File: config.mk
export PLATFORM = asap7
export DESIGN_NAME = alu_rr_sched
export DESIGN_NICKNAME = d
export VERILOG_FILES = /design/src/rtl/alu_rr_sched.sv
export SDC_FILE = /design/constraint.sdc
export NUM_CORES = 1
export LEC_CHECK = 0
export BUFFER_PORTS_ARGS = -buffer_cell BUFx2_ASAP7_75t_R
export CORE_ASPECT_RATIO = 0.9
export CORE_MARGIN = 1
export CORE_UTILIZATION = 30
export CORNER = BC
export CTS_BUF_LIST = BUFx16f_ASAP7_75t_R
export DETAILED_ROUTE_END_ITERATION = 6
export GPL_TIMING_DRIVEN = 0
export PLACE_DENSITY = 0.62
export SYNTH_ARGS = -nofsm -noshare
export SYNTH_HDL_FRONTEND = slang
export SYNTH_SLANG_ARGS = --single-unit
File: constraint.sdc
# times in ps, capacitances in fF
create_clock -name clk -period 510 [get_ports clk]
set_clock_uncertainty 20 [all_clocks]
set_input_delay 102 -clock clk [delete_from_list [all_inputs] [get_ports clk]]
set_output_delay 102 -clock clk [all_outputs]
set_load 1 [all_outputs]
File: src/rtl/alu_rr_sched.sv
`default_nettype none
// +----------------------------------------------------------------------------+
// | Module      : alu_rr_sched                                                 |
// | Description : Round-robin scheduler that time-shares one pipelined 4-bit   |
// |               ALU among NUM_REQ requesters. It sequences the ALU operand   |
// |               and output enables, then returns each result tagged with the |
// |               requester ID over a valid/ready channel.                     |
// |               Optional macro ALU_SCHED_B2B_EN: grant the next request in   |
// |               the RESP cycle so operations run back to back (4 cycles/op). |
// | Revision    : 1.0 - initial release                                        |
// +----------------------------------------------------------------------------+
module alu_rr_sched #(
   parameter int NUM_REQ = 4,
   parameter int DW      = 4,
   localparam int IDW    = $clog2(NUM_REQ)
) (
   input  logic                  clk,
   input  logic                  rst,
   input  logic [NUM_REQ-1:0]    req_valid,
   output logic [NUM_REQ-1:0]    req_ready,
   input  logic [NUM_REQ*DW-1:0] req_a,
   input  logic [NUM_REQ*DW-1:0] req_b,
   input  logic [NUM_REQ*2-1:0]  req_op,
   output logic                  rsp_valid,
   input  logic                  rsp_ready,
   output logic [DW-1:0]         rsp_data,
   output logic [IDW-1:0]        rsp_id,
   output logic                  alu_en_i,
   output logic                  alu_en_o,
   output logic [1:0]            alu_select_op,
   output logic [DW-1:0]         alu_a,
   output logic [DW-1:0]         alu_b,
   input  logic [DW-1:0]         alu_out,
   output logic                  busy
);

   localparam logic [2:0] S_IDLE = 3'd0;
   localparam logic [2:0] S_LOAD = 3'd1;
   localparam logic [2:0] S_EXEC = 3'd2;
   localparam logic [2:0] S_CAPT = 3'd3;
   localparam logic [2:0] S_RESP = 3'd4;

   localparam logic [NUM_REQ-1:0] ONE_HOT_0 = {{(NUM_REQ-1){1'b0}}, 1'b1};

   logic [2:0]     state;
   logic [IDW-1:0] ptr;
   logic [IDW-1:0] grant_idx;
   logic           grant_found;
   logic           accept;
   int             cand;

   // Pick the first valid requester at or after the pointer, wrapping around.
   // Scanning from the farthest offset down lets the nearest one win.
   always_comb begin
      grant_found = 1'b0;
      grant_idx   = '0;
      cand        = 0;
      for (int k = NUM_REQ - 1; k >= 0; k--) begin
         cand = int'(ptr) + k;
         if (cand >= NUM_REQ) begin
            cand = cand - NUM_REQ;
         end
         if (req_valid[cand]) begin
            grant_found = 1'b1;
            grant_idx   = IDW'(cand);
         end
      end
   end

`ifdef ALU_SCHED_B2B_EN
   // A new grant may overlap the response handshake of the previous op.
   assign accept = grant_found &&
                   ((state == S_IDLE) || ((state == S_RESP) && rsp_ready));
`else
   assign accept = grant_found && (state == S_IDLE);
`endif

   assign req_ready = accept ? (ONE_HOT_0 << grant_idx) : '0;
   assign alu_en_i  = (state == S_LOAD);
   assign alu_en_o  = (state == S_EXEC);
   assign busy      = (state != S_IDLE);

   // Sequence the ALU pipeline, capture the result and hold it until taken;
   // latch the granted operands and advance the pointer on every accept.
   always_ff @(posedge clk or posedge rst) begin
      if (rst) begin
         state         <= S_IDLE;
         ptr           <= '0;
         rsp_valid     <= 1'b0;
         rsp_data      <= '0;
         rsp_id        <= '0;
         alu_select_op <= 2'b00;
         alu_a         <= '0;
         alu_b         <= '0;
      end else begin
         case (state)
            S_IDLE: begin
               if (accept) begin
                  state <= S_LOAD;
               end
            end
            S_LOAD: state <= S_EXEC;
            S_EXEC: state <= S_CAPT;
            S_CAPT: begin
               rsp_data  <= alu_out;
               rsp_valid <= 1'b1;
               state     <= S_RESP;
            end
            S_RESP: begin
               if (rsp_ready) begin
                  rsp_valid <= 1'b0;
                  state     <= accept ? S_LOAD : S_IDLE;
               end
            end
            default: state <= S_IDLE;
         endcase

         if (accept) begin
            alu_a         <= req_a[int'(grant_idx)*DW +: DW];
            alu_b         <= req_b[int'(grant_idx)*DW +: DW];
            alu_select_op <= req_op[int'(grant_idx)*2 +: 2];
            rsp_id        <= grant_idx;
            if (grant_idx == IDW'(NUM_REQ - 1)) begin
               ptr <= '0;
            end else begin
               ptr <= grant_idx + 1'b1;
            end
         end
      end
   end

endmodule
`default_nettype wire
After elaboration in Yosys (flattened, before gate mapping)
Index checks and enable logic that the tools add are counted.
{"block": "totals", "ff_bits": 22, "in_bits": 51, "output_inout_bits": 24, "word_cells": 73}
{"block": "classes", "addsub": 8, "n_lt_le_gt_ge": 8, "eq_ne": 7, "shifts": 4, "mux": 32, "n_reduce_logical": 6}
{"op": "32-bit by 4-bit less-than comparator with 1-bit output, second input constant", "n": 4}
{"op": "32-bit 2-to-1 mux", "n": 4}
{"op": "16-bit by 5-bit variable part select with 4-bit output", "n": 2}
{"op": "3-bit one-hot mux with 5 select lines", "n": 1}
{"op": "1-bit 2-to-1 mux", "n": 14}
{"op": "3-bit by 3-bit subtractor with 4-bit output, second input constant", "n": 3}
{"op": "2-bit 2-to-1 mux", "n": 5}
{"op": "3-bit greater-or-equal comparator, second input constant", "n": 3}
{"op": "1-bit binary-select mux with 2-bit select", "n": 4}
{"op": "8-bit by 4-bit variable part select with 2-bit output", "n": 1}
{"op": "2-bit by 2-bit adder with 3-bit output, second input constant", "n": 2}
{"op": "3-bit by 2-bit == test with 1-bit output, second input constant", "n": 2}
{"op": "3-bit 2-to-1 mux", "n": 2}
{"op": "4-bit 2-to-1 mux", "n": 1}
{"op": "2-bit != test, second input constant", "n": 2}
{"op": "2-bit AND reduction", "n": 2}
{"op": "1-bit by 2-bit << shifter with 4-bit output, first input constant", "n": 1}
{"op": "2-bit by 3-bit subtractor with 4-bit output, second input constant", "n": 1}
{"op": "2-bit by 1-bit adder with 3-bit output, second input constant", "n": 1}
{"op": "3-bit by 1-bit == test with 1-bit output, second input constant", "n": 1}
{"op": "3-bit == test, second input constant", "n": 1}
{"op": "2-bit by 3-bit greater-or-equal comparator with 1-bit output, second input constant", "n": 1}
{"op": "3-bit logical NOT", "n": 1}
{"op": "3-bit nonzero test", "n": 1}
{"op": "5 further kinds", "n": 5}

Longest topological paths before layout
{"block": "logic_depth", "word_depth": 14, "depth_mapped": 9, "mapped_depth_nobuf": 5}

Least setup slack after synthesis
OpenSTA, ideal clock, no wires.
{"block": "synth_path", "kind": "input to output", "startpoint": "in req_valid[3]", "endpoint": "out req_ready[1]", "t_arrival_ps": 209.8, "setup_slack_ps": 178.2, "cell_stages": 6, "cell_sequence": "INVx1 AOI221x1 OA21x2 BUFx6f BUFx12f AND3x1"}
{"block": "synth_via", "elab_chain_cells": 9, "elab_cells_between_ends": 23}
{"item": "from (decl)", "line_no": "19", "rtl": "input logic [NUM_REQ-1:0] req_valid,"}
{"item": "1-bit binary-select mux with 2-bit select", "line_no": "63", "rtl": "if (req_valid[cand]) begin"}
{"item": "1-bit 2-to-1 mux (implied by the code) (2 in series)", "line_no": "63"}
{"item": "2-bit 2-to-1 mux or 1-bit 2-to-1 mux (tied branches) (4 in series)", "line_no": "63"}
{"item": "1-bit by 2-bit << shifter with 4-bit output or 1-bit logical AND (tied branches)", "line_no": "78, 75"}
{"item": "4-bit 2-to-1 mux *", "line_no": "78", "rtl": "assign req_ready = accept ? (ONE_HOT_0 << grant_idx) : '0;"}
{"item": "to (decl)", "line_no": "20", "rtl": "output logic [NUM_REQ-1:0] req_ready,"}
Mark *: on every way between the ends. The rest lies on a longest branch, timed or not. The select of a mux whose other input is x is not followed.

Worst setup path in the final report
Same ends and word-level chain as after synthesis.

==> results.txt <==
----------------------------------------------------
[Cells and area]
  Finished Cell Area ... 33.9 sq um
  Total area of multi-input combinational cells ... ~14 sq um
  Antenna Diode Count ... 0
  Fillers ... 425
  Area growth from synthesis to layout ... 37.1%
  Net count, final ... 329
  Core Util, Final ... 42.6%
  Area used by sequential logic in the layout ... approximately 8.3 sq um
  Commonest non-fill, non-tap cells in the layout ... BUFx2, INVx1, DFFASRHQNx1, TIEHIx1, OR4x1
  Most common cell after layout, fill and taps aside ... BUFx2
  Ratio of cells with drive above 1 in the final layout ... 50.9%
  Final cell count without fillers ... 339

[Detailed routing]
  Number of nets with antenna violations after routing ... 0
  Count of TritonRoute iterations in the first routing pass ... 3
  Via count of the routed design ... around 2100
  Drt first-iter violations ... 30
  Final WL ... 605 microns
  Average via count per standard cell ... 6.16
  Average routed wire per standard cell ... 1.78 microns
  Detailed-route DRC error count ... 0

[Floorplan]
  DIE HEIGHT ... approximately 11 microns
  Core area ... 79.5 sq um
  Width of the die ... between 10 and 15 microns
  Die area ... 123 sq um
  I/O Pins ... 75
  Number of cell rows ... 31
  Effective utilization at floorplan ... 31.1%

[STA]
  Slew headroom ... a little under three fifths
  Slew at the pin closest to its max-slew limit ... 138 ps
  Final hold slack ... 28.5 ps
  Fin worst setup slack ... 133 ps
  Post-layout minimum cycle time ... 377 ps
  Number of setup violations in the final report ... 0
  Fmax ... 2650 MHz
  Aggregate negative setup slack ... 0 ps
  Period Utilization, post-route ... 73.9%
  Number of max-slew violations in the final report ... 0
  Count of endpoints failing hold in the final timing report ... 0
  Unrepaired setup endpoints after global routing ... false

[CTS]
  # H-tree levels ... 1
  Source-to-sink clock delay at the later pin of the worst-skew pair ... 29 ps
  Post CTS Setup Buffer Count ... 0
  # resized after CTS ... 0
  Clock tree sinks ... 22
  Clock buffers created by TritonCTS ... 3
  Number of buffers on the longest clock path ... 2
  Library cell used as clock root buffer ... BUFx16f
  Clock-pin slew on the worst setup and hold paths ... 9 ps
  Number of buffers inserted by hold repair at cts ... 0
  TritonCTS clock tree ... built

[Min path]
  Hold Path Origin ... rsp_id[0]$_DFFE_PP0P_
  Endpoint, Worst Hold ... rsp_id[0]$_DFFE_PP0P_
  WHS Path Cells ... 2
  Tightest Hold Check Type ... reg2reg

[Yosys]
  Cell area after technology mapping ... around 25 sq um
  YS warnings ... 1
  Cell types with the largest area share after synthesis ... DFFASRHQNx1, OR4x1, AO211x2, AO21x1, OA211x2
  Number of unique standard cell types used by synthesis ... 28
  Number of standard cells after synthesis ... roughly 180
  Leading register cell type out of synthesis ... DFFASRHQNx1
  Share of flip-flops with an asynchronous set or reset after synthesis ... 100%
  Fraction of synthesized cell area taken by the top area cell type ... about a third
  Synthesized area per cell ... 0.139 sq um
  Number of storage elements in the synthesis netlist ... 22
  Top cell type by total area after synthesis ... DFFASRHQNx1
  Fraction of the yosys area taken by sequential cells ... 33.7%

[Placement]
  Count of input and output buffers ... 74
  Global placement routability congestion ... 0.523
  Place WS ... roughly 130 ps
  Half-perimeter wire length after detailed placement ... 490 microns
  Dpl cell area ... 32.8 sq um
  Number of cells in the design after placement ... 335

[Critical path]
  Crit Path Class ... in2out
  Origin of the critical flop-to-flop path ... ptr[0]$_DFFE_PP0P_
  Slack of the worst reg-to-reg path ... ~270 ps
  Nature of the critical path endpoint ... output port
  Crit path required time ... 388 ps
  Critical R2R Capture ... alu_b[1]$_DFFE_PP0P_
  Critical Path Start Type ... primary input
  CP Max Fanout ... 10
  Signal arrival time at the worst endpoint ... between 200 and 300 ps
  Length in cells of the worst reg-to-reg path ... 9

[Global route]
  Gr usage total ... 5.99%
  Aggregate global routing overflow ... 0
  Via count of the first global-routing pass ... between 2000 and 2500
  Largest net degree at the start of global routing ... 23
  First-pass GRT wire length ... between 900 and 1000 microns

[Power]
  Maximum resistive drop on vdd ... ~4.6 mV
  Leakage power of the design ... 17.4 nW
  Power per Cell Area ... between 15000 and 20000 mW/mm^2
  Post-layout total power ... 576 uW

[Run status]
  Outcome ... finished clean

[Job]
  # Max-Cap Violations ... 0

----------------------------------------------------
[critical path, stage by stage]
cell and delay [ps]:
BUFx2 16, INVx1 12, AOI221x1 34, OA21x2 30, BUFx6f 16, BUFx12f 16
AND3x1 12, BUFx2 14
[cell usage after synthesis (2+ instances only)]
library cell  number
AO31x2             3
OA211x2           11
AOI221x1           2
AOI21x1            2
AO21x1            17
BUFx6f             4
AND2x2             2
AND3x1             9
OA31x2             5
NAND2x2            2
AO211x2            8
INVx1             28
OR2x2              2
OR3x1              4
NAND2x1            6
AND4x1             2
OA21x2             9
NOR2x1             2
BUFx2              8
OR4x1             19
AND4x2             5
DFFASRHQNx1       22
[state kept, by name (all words and copies together) (netlist names)]
register and flops:
rsp_data 4, rsp_valid 1, ptr 2, alu_b 4, alu_a 4, rsp_id 2, alu_select_op 2, state 3
[worst max-delay path by stage]
stage / startpoint / endpoint / slack [ps] / cells past startpoint
floorplan: req_valid[3] / req_ready[1] / 178 / 6
detailed placement: req_valid[3] / req_ready[1] / 134 / 8
CTS: req_valid[3] / req_ready[1] / 134 / 8
finish: req_valid[3] / req_ready[1] / 133 / 8
global placement: req_valid[3] / req_ready[1] / 134 / 8
global route: req_valid[3] / req_ready[1] / 125 / 8
[report_power, final]
| group | internal, mW | leakage [nW] | total [mW] | switching, mW |
|---|---|---|---|---|
| Clock | 0.0547 | 1.03 | 0.0809 | 0.0261 |
| Sequential | 0.119 | 2.66 | 0.140 | 0.0215 |
| Combinational | 0.190 | 13.7 | 0.355 | 0.165 |
| Total | 0.363 | 17.4 | 0.576 | 0.213 |
[per-layer routing]
| layer | vias up | wire, microns | global-route usage (%) |
|---|---|---|---|
| M1 | 822 | - | - |
| M2 | 1079 | 225 | 12.7 |
| M3 | 133 | 280 | 11.4 |
| M4 | 55 | 41 | 1.85 |
| M5 | 0 | 57 | 3.51 |
| M6 | 0 | 0 | 0 |
| M7 | - | 0 | 0 |
[cell families after synthesis]
logic type	Yosys count	share of synthesized area, %
buffers and inverters	42	11.1
AO/OA/AOI/OAI	58	32.8
other	1	0.177
XOR/XNOR	1	0.649
flip-flops	22	33.7
AND/OR/NAND/NOR	54	21.5
[area by class of cell]
cell class	count	share of cell area (%)
well taps	62	5.34
multi-input cells	113	40.1
tie cells	22	2.84
plain buffers	14	4.48
repair buffers	74	15.9
clock buffers	3	2.84
flip-flops and latches	22	24.6
inverters	28	3.62
clock inverters	1	0.215
No activity file was read; power rests on OpenSTA's default activity.
